===== src/rtl/pwm_pkg.sv =====
// Shared widths and reset constants for the PWM time-base slice.
// Reset constants are 64 bits wide and sliced to the instance width by users.
package pwm_pkg;

    localparam int WIDTH_DEF     = 16;
    localparam int PSC_WIDTH_DEF = 16;

    localparam logic [63:0] PERIOD_RST = '1;
    localparam logic [63:0] CCR_RST    = '0;
    localparam logic [63:0] PSC_RST    = '0;

endpackage


===== src/rtl/pwm_prescaler.sv =====
// Prescaler: psc_cnt runs 0..psc_act, tick is combinational, state updates on the next edge.
// No backpressure; enable low freezes the count and clear forces it to 0.
module pwm_prescaler
    import pwm_pkg::*;
#(
    parameter int PSC_WIDTH = PSC_WIDTH_DEF
) (
    input  logic                 clk,
    input  logic                 rst,
    input  logic                 enable,
    input  logic                 clear,
    input  logic                 load,
    input  logic [PSC_WIDTH-1:0] load_val,
    output logic                 tick
);

    logic [PSC_WIDTH-1:0] psc_cnt_q, psc_cnt_d;
    logic [PSC_WIDTH-1:0] psc_act_q, psc_act_d;

    always_comb begin
        tick      = enable && (psc_cnt_q == psc_act_q);
        psc_cnt_d = psc_cnt_q;
        if (clear || tick) begin
            psc_cnt_d = '0;
        end else if (enable) begin
            psc_cnt_d = psc_cnt_q + PSC_WIDTH'(1);
        end
        psc_act_d = load ? load_val : psc_act_q;
    end

    always_ff @(posedge clk) begin
        if (rst) begin
            psc_cnt_q <= '0;
            psc_act_q <= PSC_RST[PSC_WIDTH-1:0];
        end else begin
            psc_cnt_q <= psc_cnt_d;
            psc_act_q <= psc_act_d;
        end
    end

endmodule


===== src/rtl/pwm_timebase.sv =====
// PWM time base: counter 0..PERIOD-1 with buffered PSC/PERIOD/CCR transferred on update events.
// All outputs registered; wrap results and UPDATE_EVT appear one cycle after the wrap edge.
module pwm_timebase
    import pwm_pkg::*;
#(
    parameter int WIDTH     = WIDTH_DEF,
    parameter int PSC_WIDTH = PSC_WIDTH_DEF
) (
    input  logic                 CLK,
    input  logic                 RST,
    input  logic                 ENABLE,
    input  logic                 PRELOAD_EN,
    input  logic                 WR_PSC,
    input  logic                 WR_PERIOD,
    input  logic                 WR_CCR,
    input  logic [PSC_WIDTH-1:0] PSC_IN,
    input  logic [WIDTH-1:0]     PERIOD_IN,
    input  logic [WIDTH-1:0]     CCR_IN,
    input  logic                 FORCE_UPDATE,
    output logic [WIDTH-1:0]     CNT,
    output logic [WIDTH-1:0]     CCR,
    output logic [WIDTH-1:0]     PERIOD,
    output logic                 UPDATE_EVT
);

    logic [WIDTH-1:0]     cnt_q, cnt_d;
    logic [WIDTH-1:0]     ccr_q, ccr_d;
    logic [WIDTH-1:0]     period_q, period_d;
    logic                 update_evt_q, update_evt_d;
    logic [PSC_WIDTH-1:0] psc_buf_q, psc_buf_d;
    logic [WIDTH-1:0]     period_buf_q, period_buf_d;
    logic [WIDTH-1:0]     ccr_buf_q, ccr_buf_d;
    logic                 tick, wrap, upd, psc_load;

    pwm_prescaler #(.PSC_WIDTH(PSC_WIDTH)) u_prescaler (
        .clk      (CLK),
        .rst      (RST),
        .enable   (ENABLE),
        .clear    (FORCE_UPDATE),
        .load     (psc_load),
        .load_val (psc_buf_d),
        .tick     (tick)
    );

    always_comb begin
        // >= rather than == so an immediate period shrink below cnt still wraps
        wrap = tick && ((period_q == '0) || (cnt_q >= period_q - WIDTH'(1)));
        upd  = wrap || FORCE_UPDATE;

        psc_buf_d    = WR_PSC    ? PSC_IN    : psc_buf_q;
        period_buf_d = WR_PERIOD ? PERIOD_IN : period_buf_q;
        ccr_buf_d    = WR_CCR    ? CCR_IN    : ccr_buf_q;

        // Loading from the next buffer value gives write/update bypass for free
        psc_load = upd || (WR_PSC && !PRELOAD_EN);
        period_d = (upd || (WR_PERIOD && !PRELOAD_EN)) ? period_buf_d : period_q;
        ccr_d    = (upd || (WR_CCR    && !PRELOAD_EN)) ? ccr_buf_d    : ccr_q;

        cnt_d = cnt_q;
        if (FORCE_UPDATE || wrap) begin
            cnt_d = '0;
        end else if (tick) begin
            cnt_d = cnt_q + WIDTH'(1);
        end
        update_evt_d = upd;
    end

    always_ff @(posedge CLK) begin
        if (RST) begin
            cnt_q        <= '0;
            ccr_q        <= CCR_RST[WIDTH-1:0];
            period_q     <= PERIOD_RST[WIDTH-1:0];
            update_evt_q <= 1'b0;
            psc_buf_q    <= PSC_RST[PSC_WIDTH-1:0];
            period_buf_q <= PERIOD_RST[WIDTH-1:0];
            ccr_buf_q    <= CCR_RST[WIDTH-1:0];
        end else begin
            cnt_q        <= cnt_d;
            ccr_q        <= ccr_d;
            period_q     <= period_d;
            update_evt_q <= update_evt_d;
            psc_buf_q    <= psc_buf_d;
            period_buf_q <= period_buf_d;
            ccr_buf_q    <= ccr_buf_d;
        end
    end

    assign CNT        = cnt_q;
    assign CCR        = ccr_q;
    assign PERIOD     = period_q;
    assign UPDATE_EVT = update_evt_q;

endmodule


===== config.mk =====
export PLATFORM = asap7
export DESIGN_NAME = pwm_timebase
export DESIGN_NICKNAME = d
export VERILOG_FILES = /design/src/rtl/pwm_pkg.sv /design/src/rtl/pwm_prescaler.sv /design/src/rtl/pwm_timebase.sv
export SDC_FILE = /design/constraint.sdc
export NUM_CORES = 1
export LEC_CHECK = 0
export ABC_AREA = 1
export BUFFER_PORTS_ARGS = -buffer_cell BUFx2_ASAP7_75t_R
export CORE_UTILIZATION = 40
export CORNER = BC
export DETAILED_ROUTE_END_ITERATION = 10
export GPL_TIMING_DRIVEN = 1
export PLACE_DENSITY = 0.62
export SETUP_SLACK_MARGIN = 50.0
export SLEW_MARGIN = 20
export SYNTH_ARGS = -nofsm -noshare
export SYNTH_HDL_FRONTEND = slang
export SYNTH_SLANG_ARGS = --single-unit

===== constraint.sdc =====
# times in ps, capacitances in fF
create_clock -name CLK -period 700 [get_ports CLK]
set_input_delay 175 -clock CLK [delete_from_list [all_inputs] [get_ports CLK]]
set_output_delay 175 -clock CLK [all_outputs]
set_load 2 [all_outputs]

# Word level (Yosys, flattened, before mapping)
# Index checks and enable logic that the tools add are counted.
dict set report word_totals {
  reg_bits 129
  inputBits 56
  out_inout_bits 49
  wordCells 32
}
dict set report classes {
  add_sub_neg 3
  magnitude_cmp 1
  n_eq_ne 1
  muxes 3
  n_reduce_logical 15
}
# operator n
set op_table {}
lappend op_table {{16-bit two-way mux} 3}
lappend op_table {{16-bit by 1-bit adder with 16-bit output, second input constant} 2}
lappend op_table {{16-bit equality test} 1}
lappend op_table {{16-bit greater-or-equal comparator} 1}
lappend op_table {{16-bit logical NOT} 1}
lappend op_table {{16-bit by 1-bit subtractor with 16-bit output, second input constant} 1}
lappend op_table {{1-bit logical OR} 6}
lappend op_table {{1-bit logical AND} 5}
lappend op_table {{2-bit OR reduction} 2}
lappend op_table {{1-bit logical NOT} 1}

# Depth between registers and ports, before layout
# Gate-level depths: netlist of run 1.
dict set report depth {
  word_depth 6
  mapped_depth 20
}

# By module
# A second synthesis of run 1 with hierarchy kept.
dict set report unflattened {
  hier_cells 892
  area_unflattened_um2 110.473
}
# mod n_inst cells_per_inst area_each_um2
set by_module_without_submodules {}
lappend by_module_without_submodules {pwm_timebase 1 645 79.476}
lappend by_module_without_submodules {pwm_prescaler 1 247 30.997}

# Worst setup path after synthesis of run 1
# OpenSTA, ideal clock, no wires.
dict set report synth_timing {
  kind {input-to-reg}
  from {input ENABLE}
  to {register u_prescaler.psc_cnt_q[13]}
  arrival_time_ps 405.8
  t_required_ps 684.6
  slack_ps 278.7
  cell_stages 15
  path_cell_list {BUFx2 INVx1 NOR2x1 INVx1 OR4x1 NOR2x1 NAND2x1 NOR2x1 NAND2x1 NOR2x1 AND3x1 NAND2x1 OR2x2 AND2x2 NOR2x1}
}
dict set report synth_via {
  elab_chain_len 3
}
# item line_no
set synth_rtl {}
lappend synth_rtl {{start: declaration} pwm_timebase.sv:11} ;# input logic ENABLE,
lappend synth_rtl {{1-bit logical AND} pwm_prescaler.sv:21} ;# tick = enable && (psc_cnt_q == psc_act_q);
lappend synth_rtl {{1-bit logical OR} pwm_prescaler.sv:23} ;# if (clear || tick) begin
lappend synth_rtl {{2-bit OR reduction (no line)} -}
lappend synth_rtl {{end signal: assignment} pwm_prescaler.sv:36} ;# psc_cnt_q <= psc_cnt_d;
lappend synth_rtl {{end: declaration} pwm_prescaler.sv:17} ;# logic [PSC_WIDTH-1:0] psc_cnt_q, psc_cnt_d;
# Several ways; a longest one is shown, not always the timed one.
# A chain may end at the register's enable or synchronous reset.

# Worst setup path in the final report of run 1
dict set report layout_timing {
  from {register period_q[0], in the netlist PERIOD[0]}
  to {register cnt_q[6], in the netlist CNT[6]}
}
dict set report layout_via {
  elab_chain_len 6
}
# item line_no
set layout_rtl {}
lappend layout_rtl {{start: declaration} pwm_timebase.sv:28} ;# logic [WIDTH-1:0] period_q, period_d;
lappend layout_rtl {{start signal: assignment} pwm_timebase.sv:72} ;# period_q <= PERIOD_RST[WIDTH-1:0];
lappend layout_rtl {{start signal: assignment} pwm_timebase.sv:80} ;# period_q <= period_d;
lappend layout_rtl {{16-bit by 1-bit subtractor with 16-bit output} pwm_timebase.sv:47} ;# wrap = tick && ((period_q == '0) || (cnt_q >= period_q - WIDTH'(1)));
lappend layout_rtl {{16-bit greater-or-equal comparator} pwm_timebase.sv:47}
lappend layout_rtl {{1-bit logical OR *} pwm_timebase.sv:47}
lappend layout_rtl {{1-bit logical AND *} pwm_timebase.sv:47}
lappend layout_rtl {{1-bit logical OR *} pwm_timebase.sv:60} ;# if (FORCE_UPDATE || wrap) begin
lappend layout_rtl {{2-bit OR reduction (no line) *} -}
lappend layout_rtl {{end signal: assignment} pwm_timebase.sv:78} ;# cnt_q <= cnt_d;
lappend layout_rtl {{end: declaration} pwm_timebase.sv:26} ;# logic [WIDTH-1:0] cnt_q, cnt_d;
# Mark *: on every way between the ends. The rest lies on a longest branch, timed or not.

==> flow_metrics.env, run 1 <==
export IMPL_io_buffer_count=104
export IMPL_insertedDiodeCount=0
export IMPL_synthAdderAreaFrac_pct=0.280
export IMPL_vias_per_cell=6.60
export IMPL_wirelength_mm=2.31
export IMPL_holdCritPathClass="flop to flop"
export IMPL_path_class="flop to flop"
export IMPL_fp_dieH_um=19.3
export IMPL_rsz0062_at_grt="false"
export IMPL_hold_buffers=0
export IMPL_post_dp_cell_area_um2=127
export IMPL_wl_m2_mm=1.05
export IMPL_layout_setup_ws_ps=215
export IMPL_worstSetupEndpointType="flop"
export IMPL_setup_viol=0
export IMPL_post_dp_hpwl_mm=1.75
export IMPL_yosys_area_top_type_share_pct=31.4
export IMPL_first_iter_violations=140
export IMPL_wire_per_inst_um=1.91
export IMPL_yosys_area_share_simple_pct=35.5
export IMPL_wl_m3_mm=1.02
export IMPL_clock_sinks=129
export IMPL_power_density_nw_per_um2=5930
export IMPL_synth_compound_area_share_pct=20.6
export IMPL_core_um2=293
export IMPL_synth_top_cell_by_area="DFFHQNx1"
export IMPL_num_io_pins=105
export IMPL_grt_max_degree=65
export IMPL_fin_area_um2=134
export IMPL_die_area_um2=373
export IMPL_synth_area_leaders="DFFHQNx1 (31%), NAND3x1 (11%), OAI21x1 (8.1%)"
export IMPL_die_w_um=19.3
export IMPL_synth_seq_cells=129
export IMPL_fillers=1526
export IMPL_fin_nets=1127
export IMPL_finalHoldViolCount=0
export IMPL_worstMarginPinSlew_ps=172
export IMPL_synth_distinct_cells=30
export IMPL_htree_num_levels=4
export IMPL_skew_ps=7.93
export IMPL_rows=63
export IMPL_timing_slew_headroom_pct=46.1
export IMPL_drive_gt1_share_pct=23.2
export IMPL_synth_xor_area_share_pct=2.95
export IMPL_fin_crit_sh_pct=69.3
export IMPL_clk_path_buf_depth=2
export IMPL_fmax_mhz=2060
export IMPL_grt_util_all_layers_pct=7.82
export IMPL_clkLatencyLatePin_ps=66
export IMPL_drv_slew=0
export IMPL_overflow=0
export IMPL_initial_core_util_pct=40.9
export IMPL_drt_pass1_iter_count=4
export IMPL_grt_pass1_vias=7353
export IMPL_tritoncts="done"
export IMPL_synthCells=993
export IMPL_grt_pass1_wl_mm=3.70
export IMPL_yosysWarnings=1
export IMPL_cp_max_fo=49
export IMPL_fin_crit_ps=485
export IMPL_post_cts_resize_count=0
export IMPL_tns_ps=0
export IMPL_syn_area_per_cell_um2=0.121
export IMPL_synth_fp_nets=1050
export IMPL_utilization_pct=45.7
export IMPL_ant_nets=0
export IMPL_wl_m4_um=169
export IMPL_syn_area_um2=120
export IMPL_outcome="finished clean"
export IMPL_arrival_ps=544
export IMPL_ir_worst_vdd_mv=3.37
export IMPL_dr_total_vias=7975
export IMPL_place_gp_congestion=0.591
export IMPL_worstSetupStartpointType="flop"
export IMPL_root_buffer="BUFx4"
export IMPL_post_cts_setup_buffer_count=0
export IMPL_drc=0
export IMPL_power_leakage_nw=83.6
export IMPL_path_clk_slew_ps=13
export IMPL_synth_seq_area_share_pct=31.4
export IMPL_finalPower_w=0.000794
export IMPL_max_cap_viol_count=0
export IMPL_synth_comb_area_leader="simple AND/OR/NAND/NOR gates"
export IMPL_cts_buffers=17
export IMPL_dp_slack_ps=206
export IMPL_critical_path_required_ps=759
export IMPL_area_delta_synth_final_pct=11.8
-- layer usage --
layer  up-vias  track usage, %  share of wire [%]
M1        3318               -                  -
M2        4291            19.8                 46
M6           0               0                  0
M7           -               0                  0
M3         302            14.0                 44
M5           0            2.14                2.8
M4          64            2.50                7.3
-- through the flow --
stage,std cells,hold slack (ps)
6_report,1209,49.4
3_5_place_dp,1177,48.9
3_3_place_gp,1177,48.9
5_1_grt,1209,50.6
4_1_cts,1209,49.3
2_1_floorplan,993,46.4
-- power by group --
group / leakage [nW] / switching [W] / internal (W) / total [W]
registers: 20.2 / 0.00000980 / 0.000295 / 0.000305
logic: 57.7 / 0.0000848 / 0.0000527 / 0.000138
clock network: 5.67 / 0.000143 / 0.000209 / 0.000352
total: 83.6 / 0.000237 / 0.000557 / 0.000794
-- path summary, 6_finish.rpt --
| check | from | to | slack [ps] | cells after the start |
|---|---|---|---|---|
| worst max-delay path | PERIOD[0] | CNT[6] | 215 | 14 |
| worst min-delay path | CNT[2] | CNT[2] | 49 | 1 |
| worst max register to register | PERIOD[0] | CNT[6] | 215 | 14 |
| worst min register to register | CNT[2] | CNT[2] | 49 | 1 |
-- cell usage in the layout, fill, tap and decap left out, types with 3 or more instances in the layout --
master      n
NAND2x1    94
AO21x1     63
XNOR2x2     5
OAI21x1    83
NAND2x2     5
BUFx2     104
AOI21x1    72
AND4x1      7
INVx1     158
NAND3x1    82
XOR2x2     17
NOR2x2      4
AND5x1      3
BUFx10     16
DFFHQNx1  129
AND3x1     38
NOR3x1      6
OR4x1       3
OA21x2      7
INVx6       3
AND2x2     69
NOR2x1     91
-- area by class of cell --
type,instances,area [um^2],area share [%]
repair buffers,107,7.90,5.90
well taps,126,3.67,2.74
clock inverters,10,1.84,1.37
clock buffers,22,4.83,3.60
multi-input cells,655,71.0,53.0
inverters,160,7.03,5.25
flip-flops and latches,129,37.6,28.1
-- flip-flops by register name, summed over array words and instances, names as in the netlist --
name	flops
UPDATE_EVT	1
u_prescaler.psc_cnt_q	16
u_prescaler.psc_act_q	16
CCR	16
psc_buf_q	16
period_buf_q	16
ccr_buf_q	16
PERIOD	16
CNT	16
-- critical path, cell delays in order, from the launching register on --
cell and delay [ps]:
DFFHQNx1 49, NAND2x2 29, NOR2x2 31, NAND2x2 34, NOR2x2 25, NAND2x2 22, OR4x1 17, FAx1 64
OAI21x1 23, NOR2x1 18, AOI21x1 12, AOI21x1 9, BUFx3 57, NOR2x1 51, AND2x2 30
-- cell families (layout without fill, tap and decap cells) --
kind of cell / Yosys count / count (layout)
AO/OA/AOI/OAI: 227 / 227
buffers and inverters: 209 / 299
flip-flops: 129 / 129
AND/OR/NAND/NOR: 404 / 404
XOR/XNOR: 22 / 22
adder cells (fa/ha/maj): 2 / 2
-- cells in the mapped netlist, drive strengths merged --
cell / count
AND5: 3
AO21: 63
INV: 160
MAJ: 1
OAI21: 83
XOR2: 17
BUF: 49
FA: 1
AND2: 69
OR2: 2
OR4: 3
XNOR2: 5
OAI22: 1
NAND3: 82
NOR2: 95
NOR3: 6
AOI21: 72
AND3: 38
OA21: 7
NAND2: 99
AND4: 7
DFFHQN: 129
AOI211: 1
Power figures use the tool's default switching activity.
==> run 2, diff against run 1 <==
--- a/config.mk
+++ b/config.mk
@@ -11,7 +11,7 @@
 export CORNER = BC
 export DETAILED_ROUTE_END_ITERATION = 10
 export GPL_TIMING_DRIVEN = 1
-export PLACE_DENSITY = 0.62
+export PLACE_DENSITY = 0.64
 export SETUP_SLACK_MARGIN = 50.0
 export SLEW_MARGIN = 20
 export SYNTH_ARGS = -nofsm -noshare
==> constraint.sdc (replaced) <==
# times in ps, capacitances in fF
create_clock -name CLK -period 400 [get_ports CLK]
set_input_delay 100 -clock CLK [delete_from_list [all_inputs] [get_ports CLK]]
set_output_delay 100 -clock CLK [all_outputs]
set_load 2 [all_outputs]
==> run 2 against run 1 <==
Against the previous run:
- sequential cell count stayed put
- final area grew 3.8%
- routed wire length is 3.4% higher
- count of clock-buffer cells in the layout shrank 3
- clock skew grew 1.1 ps
- via count rose by 4.2%
- combinational power grew 95%
- die area is the same
- largest cell class unchanged
==> flow_metrics.env, run 2 (synthesis results as in run 1) <==
export IMPL_htree_num_levels=4
export IMPL_final_common_cell="INVx1"
export IMPL_core_um2=293
export IMPL_area_delta_synth_final_pct=16.0
export IMPL_worstSetupStartpointType="flop"
export IMPL_fin_area_um2=139
export IMPL_ant_nets=0
export IMPL_finalHoldViolCount=0
export IMPL_grt_max_degree=51
export IMPL_fin_crit_sh_pct=84.2
export IMPL_fp_dieH_um=19.3
export IMPL_timing_slew_headroom_pct=50.9
export IMPL_place_gp_congestion=0.556
export IMPL_grt_pass1_wl_mm=3.73
export IMPL_critPathSlowestCell="DFFHQNx2"
export IMPL_crit_path_cell_trace="NAND2x2 -> NOR2x2 -> NAND2x2 -> NOR2x2 -> NAND2x2 -> OR4x1 -> FAx1 -> BUFx3 -> INVx2 -> AOI21x1 -> NAND2x1 -> NOR3x1 -> OAI21x1 -> BUFx3 -> BUFx10 -> NAND3x1 -> NAND3x1"
export IMPL_power_density_nw_per_um2=9480
export IMPL_path_class="flop to flop"
export IMPL_wirelength_mm=2.38
export IMPL_die_area_um2=373
export IMPL_outcome="finished clean"
export IMPL_drt_pass1_iter_count=3
export IMPL_critical_path_required_ps=450
export IMPL_skew_ps=9.01
export IMPL_utilization_pct=47.4
export IMPL_grt_pass1_vias=7626
export IMPL_arrival_ps=386
export IMPL_ir_worst_vdd_mv=3.87
export IMPL_fmax_mhz=2970
export IMPL_first_iter_violations=145
export IMPL_io_buffer_count=104
export IMPL_path_clk_slew_ps=13
export IMPL_power_leakage_nw=89.4
export IMPL_wire_per_inst_um=1.89
export IMPL_vias_per_cell=6.60
export IMPL_insertedDiodeCount=0
export IMPL_drc=0
export IMPL_rows=63
export IMPL_cp_max_fo=12
export IMPL_crit_path_frequent_cell="NAND2x2"
export IMPL_overflow=0
export IMPL_worstMarginPinSlew_ps=157
export IMPL_cts_buffers=17
export IMPL_post_dp_hpwl_mm=1.80
export IMPL_die_w_um=19.3
export IMPL_setup_viol=0
export IMPL_fin_crit_ps=337
export IMPL_clkLatencyLatePin_ps=67
export IMPL_final_cell_mix="INVx1 (157), DFFHQNx1 (127), BUFx2 (105)"
export IMPL_tritoncts="done"
export IMPL_drv_slew=0
export IMPL_initial_core_util_pct=40.9
export IMPL_root_buffer="BUFx4"
export IMPL_fin_nets=1176
export IMPL_clock_sinks=129
export IMPL_drive_gt1_share_pct=27.3
export IMPL_hold_buffers=0
export IMPL_num_io_pins=105
export IMPL_grt_util_all_layers_pct=7.89
export IMPL_worstSetupEndpointType="flop"
export IMPL_holdCritPathClass="flop to flop"
export IMPL_clk_path_buf_depth=2
export IMPL_post_dp_cell_area_um2=129
export IMPL_rsz0062_at_grt="false"
export IMPL_max_cap_viol_count=0
export IMPL_worst_path_largest_cell_delay_ps=49
export IMPL_dr_total_vias=8307
-- run 2: cell types whose count changed in the layout (fill, tap and decap cells not counted), sizes merged --
cell / change
INV: +3
BUF: +46
-- run 2: per-stage QoR --
step,hold slack (ps),power [W],cells,setup TNS (ps),setup WS [ps]
2_1_floorplan,46.5,0.000756,993,-24.3,-2.70
3_3_place_gp,49.1,0.000797,1194,0,15.5
3_5_place_dp,49.7,0.000798,1194,0,13.5
4_1_cts,50.4,0.00131,1232,0,52.0
5_1_grt,51.7,0.00135,1258,0,48.8
6_report,50.2,0.00132,1258,0,63.4
-- run 2: per-layer routing --
layer	wire (um)	track usage (%)
M5	54	2.04
M4	189	2.62
M2	1060	19.6
M3	1080	14.5
M7	0	0
M6	0	0
-- run 2: cell type report --
type,instances,area (um^2)
repair buffers,156,13.5
flip-flops and latches,129,37.6
inverters,160,7.04
fillers,1528,154
clock inverters,13,1.87
clock buffers,19,3.67
multi-input cells,655,71.5
well taps,126,3.67
-- run 2: critical path: cells and delay by family, from the launching register on --
family	cells	cell delay (ps)
fa+ha+maj	1	31
flops	1	49
buf+inv	4	71
compound gates	2	30
simple gates	10	135
-- run 2: worst paths after layout --
kind / startpoint / to / slack [ps] / cells past startpoint
max: PERIOD[1] / PERIOD[15] / 63 / 17
min: u_prescaler.psc_cnt_q[7] / u_prescaler.psc_cnt_q[7] / 50 / 2
max reg2reg: PERIOD[1] / PERIOD[15] / 63 / 17
min reg2reg: u_prescaler.psc_cnt_q[7] / u_prescaler.psc_cnt_q[7] / 50 / 2
-- run 2: repair_timing --
item                                    4_1_cts  5_1_grt
setup buffers                                 6       22
resized for setup                             1       10
endpoints found under the setup margin       65       57
pin swaps                                     3       11
endpoints found under the hold margin         0        0
gates cloned                                  0        4
-- run 2: power breakdown --
group | internal (W) | switching [W]
combinational | 0.000111 | 0.000158
sequential | 0.000517 | 0.0000157
clock | 0.000280 | 0.000236
==> run 3, diff against run 2 <==
==> constraint.sdc (replaced) <==
# times in ps, capacitances in fF
create_clock -name CLK -period 270 [get_ports CLK]
set_input_delay 67.5 -clock CLK [delete_from_list [all_inputs] [get_ports CLK]]
set_output_delay 67.5 -clock CLK [all_outputs]
set_load 2 [all_outputs]
==> run 3 against run 2 <==
Against the previous run:
- the flow now finishes with violations (negative setup slack)
- sequential share of layout area is 3.0 points lower
- final cell count is 10% higher
- clock skew is 4.0 ps lower
- sequential power is 47% higher
- non-clock buffer count is 129 higher
- utilization is 5.9 points higher
- routed wire length is 3.9% higher
- fmax is 6.5% higher
- die area stayed put
- combinational power is 80% higher
- global-route usage is 0.56 points higher
- power is 67% higher
- largest power group is now clock
==> flow_metrics.env, run 3 (synthesis results as in run 1) <==
export IMPL_outcome="finished with violations"
export IMPL_violations="negative setup slack"
export IMPL_rows=63
export IMPL_rr_startpoint="PERIOD[1]"
export IMPL_holdCritStartpoint="PERIOD_IN[1]"
export IMPL_cp_max_fo=9
export IMPL_finalPower_w=0.00220
export IMPL_critical_path_required_ps=319
export IMPL_clkLatencyLatePin_ps=64
export IMPL_grt_pass1_wl_mm=4.03
export IMPL_area_delta_synth_final_pct=30.5
export IMPL_hold_path_end="period_buf_q[1]"
export IMPL_finalHoldViolCount=0
export IMPL_first_iter_violations=122
export IMPL_grt_pass1_vias=8251
export IMPL_fp_dieH_um=19.3
export IMPL_register_area_um2=37.7
export IMPL_die_area_um2=373
export IMPL_arrival_ps=365
export IMPL_clk_path_buf_depth=2
export IMPL_final_cell_mix="BUFx3 (156), INVx1 (130), DFFHQNx1 (125)"
export IMPL_worstSetupEndpointType="flop"
export IMPL_htree_num_levels=4
export IMPL_drt_pass1_iter_count=4
export IMPL_path_clk_slew_ps=13
export IMPL_path_buf_inv=4
export IMPL_core_um2=293
export IMPL_vias_per_cell=6.31
export IMPL_multi_input_area_um2=73.5
export IMPL_cp_top_family="simple AND/OR/NAND/NOR gates"
export IMPL_layout_setup_ws_ps=-46.1
export IMPL_wire_per_inst_um=1.79
export IMPL_stdcell_count=1387
export IMPL_holdCritPathClass="input port to flop"
export IMPL_path_class="flop to flop"
export IMPL_worstMarginPinSlew_ps=90.7
export IMPL_crit_path_frequent_cell="NAND2x2"
export IMPL_timing_slew_headroom_pct=71.7
export IMPL_rsz0062_at_grt="true"
export IMPL_r2r_setup_slack_ps=-46
export IMPL_crit_path_cell_trace="NAND2x2 -> NOR2x2 -> NAND2x2 -> NOR2x2 -> NAND2x2 -> OR4x1 -> FAx1 -> BUFx3 -> INVx2 -> AOI21x1 -> NAND2x1 -> NOR3x1 -> OAI21x1 -> BUFx6f -> BUFx12f -> NAND3x1 -> AOI21x1"
export IMPL_fin_nets=1305
export IMPL_grt_util_all_layers_pct=8.45
export IMPL_insertedDiodeCount=0
export IMPL_fin_crit_ps=316
export IMPL_root_buffer="BUFx4"
export IMPL_tritoncts="done"
export IMPL_setup_viol=65
export IMPL_critPathSlowestCell="DFFHQNx1"
export IMPL_skew_ps=5.05
export IMPL_clock_sinks=129
export IMPL_fillers=1478
export IMPL_fin_crit_sh_pct=117
export IMPL_place_gp_congestion=0.570
export IMPL_power_density_nw_per_um2=14100
export IMPL_die_w_um=19.3
export IMPL_overflow=0
export IMPL_grt_max_degree=36
export IMPL_io_buffer_count=104
export IMPL_ir_worst_vdd_mv=6.74
export IMPL_dp_cells=1299
export IMPL_wirelength_mm=2.48
export IMPL_num_io_pins=105
export IMPL_drc=0
export IMPL_fmax_mhz=3160
export IMPL_power_leakage_nw=112
export IMPL_min_path_cells=4
export IMPL_max_cap_viol_count=0
export IMPL_worst_r2r_cell_count=17
export IMPL_post_dp_hpwl_mm=1.91
export IMPL_ant_nets=0
export IMPL_initial_core_util_pct=40.9
export IMPL_worst_path_largest_cell_delay_ps=45
export IMPL_cts_buffers=17
export IMPL_drv_slew=0
export IMPL_drive_gt1_share_pct=38.3
export IMPL_tns_ps=-2553
export IMPL_r2r_end="u_prescaler.psc_act_q[10]"
export IMPL_worstSetupStartpointType="flop"
export IMPL_crit_cells=17
export IMPL_dr_total_vias=8755
export IMPL_final_common_cell="BUFx3"
## run 3: metal layers
layer  vias up  track usage (%)  wire length (um)  part of all wire [%]
M4          63             2.42               189                   7.6
M5           0             1.90                53                   2.1
M6           0                0                 0                     0
M1        3659                -                 -                     -
M7           -                0                 0                     0
M2        4672             20.8              1070                    43
M3         361             16.2              1170                    47
## run 3: what timing repair did
action,in CTS,in global routing
endpoints found under the hold margin,0,0
endpoints found under the setup margin,105,103
pin swaps,33,19
gates cloned,4,0
setup buffers,26,26
gates resized for setup,108,19
hold buffers,0,0
## run 3: layout make-up
type | count | share of cell area [%]
inverter | 160 | 4.99
clock inverter | 10 | 1.40
tap | 126 | 2.35
sequential | 129 | 24.1
timing repair buffer | 285 | 16.9
clock buffer | 22 | 3.22
multi-input combinational | 655 | 47.0
## run 3: worst max path at each step
stage	startpoint	to	slack [ps]
after floorplan	PERIOD[0]	u_prescaler.psc_act_q[10]	-133
after detailed placement	PERIOD[1]	PERIOD[1]	-42
final	PERIOD[1]	u_prescaler.psc_act_q[10]	-46
after global routing	PERIOD[1]	CCR[4]	-59
after CTS	PERIOD[1]	PERIOD[6]	-44
after global placement	PERIOD[1]	PERIOD[0]	-36
## run 3: worst register-to-register path, stage delays in order, from the launching register on
cell      delay, ps
DFFHQNx1         45
NAND2x2          12
NOR2x2           12
NAND2x2          10
NOR2x2           11
NAND2x2           7
OR4x1            28
FAx1             32
BUFx3            21
INVx2             7
AOI21x1           9
NAND2x1          17
NOR3x1           13
OAI21x1          15
BUFx6f           20
BUFx12f          22
NAND3x1          12
AOI21x1          10
## run 3: per-stage QoR
stage	instance area, um^2	setup WS (ps)	hold slack, ps	utilization [%]
2_1_floorplan	120	-133	46.5	-
4_1_cts	153	-44.0	25.1	52.4
3_5_place_dp	139	-41.7	50.8	47.4
5_1_grt	156	-59.4	24.5	53.4
6_report	156	-46.1	27.2	53.4
3_3_place_gp	139	-36.3	50.8	47.4
## run 3: power breakdown
part / total [W] / switching, W / internal (W)
sequential: 0.000785 / 0.0000195 / 0.000765
combinational: 0.000483 / 0.000263 / 0.000220
clock: 0.000934 / 0.000370 / 0.000564
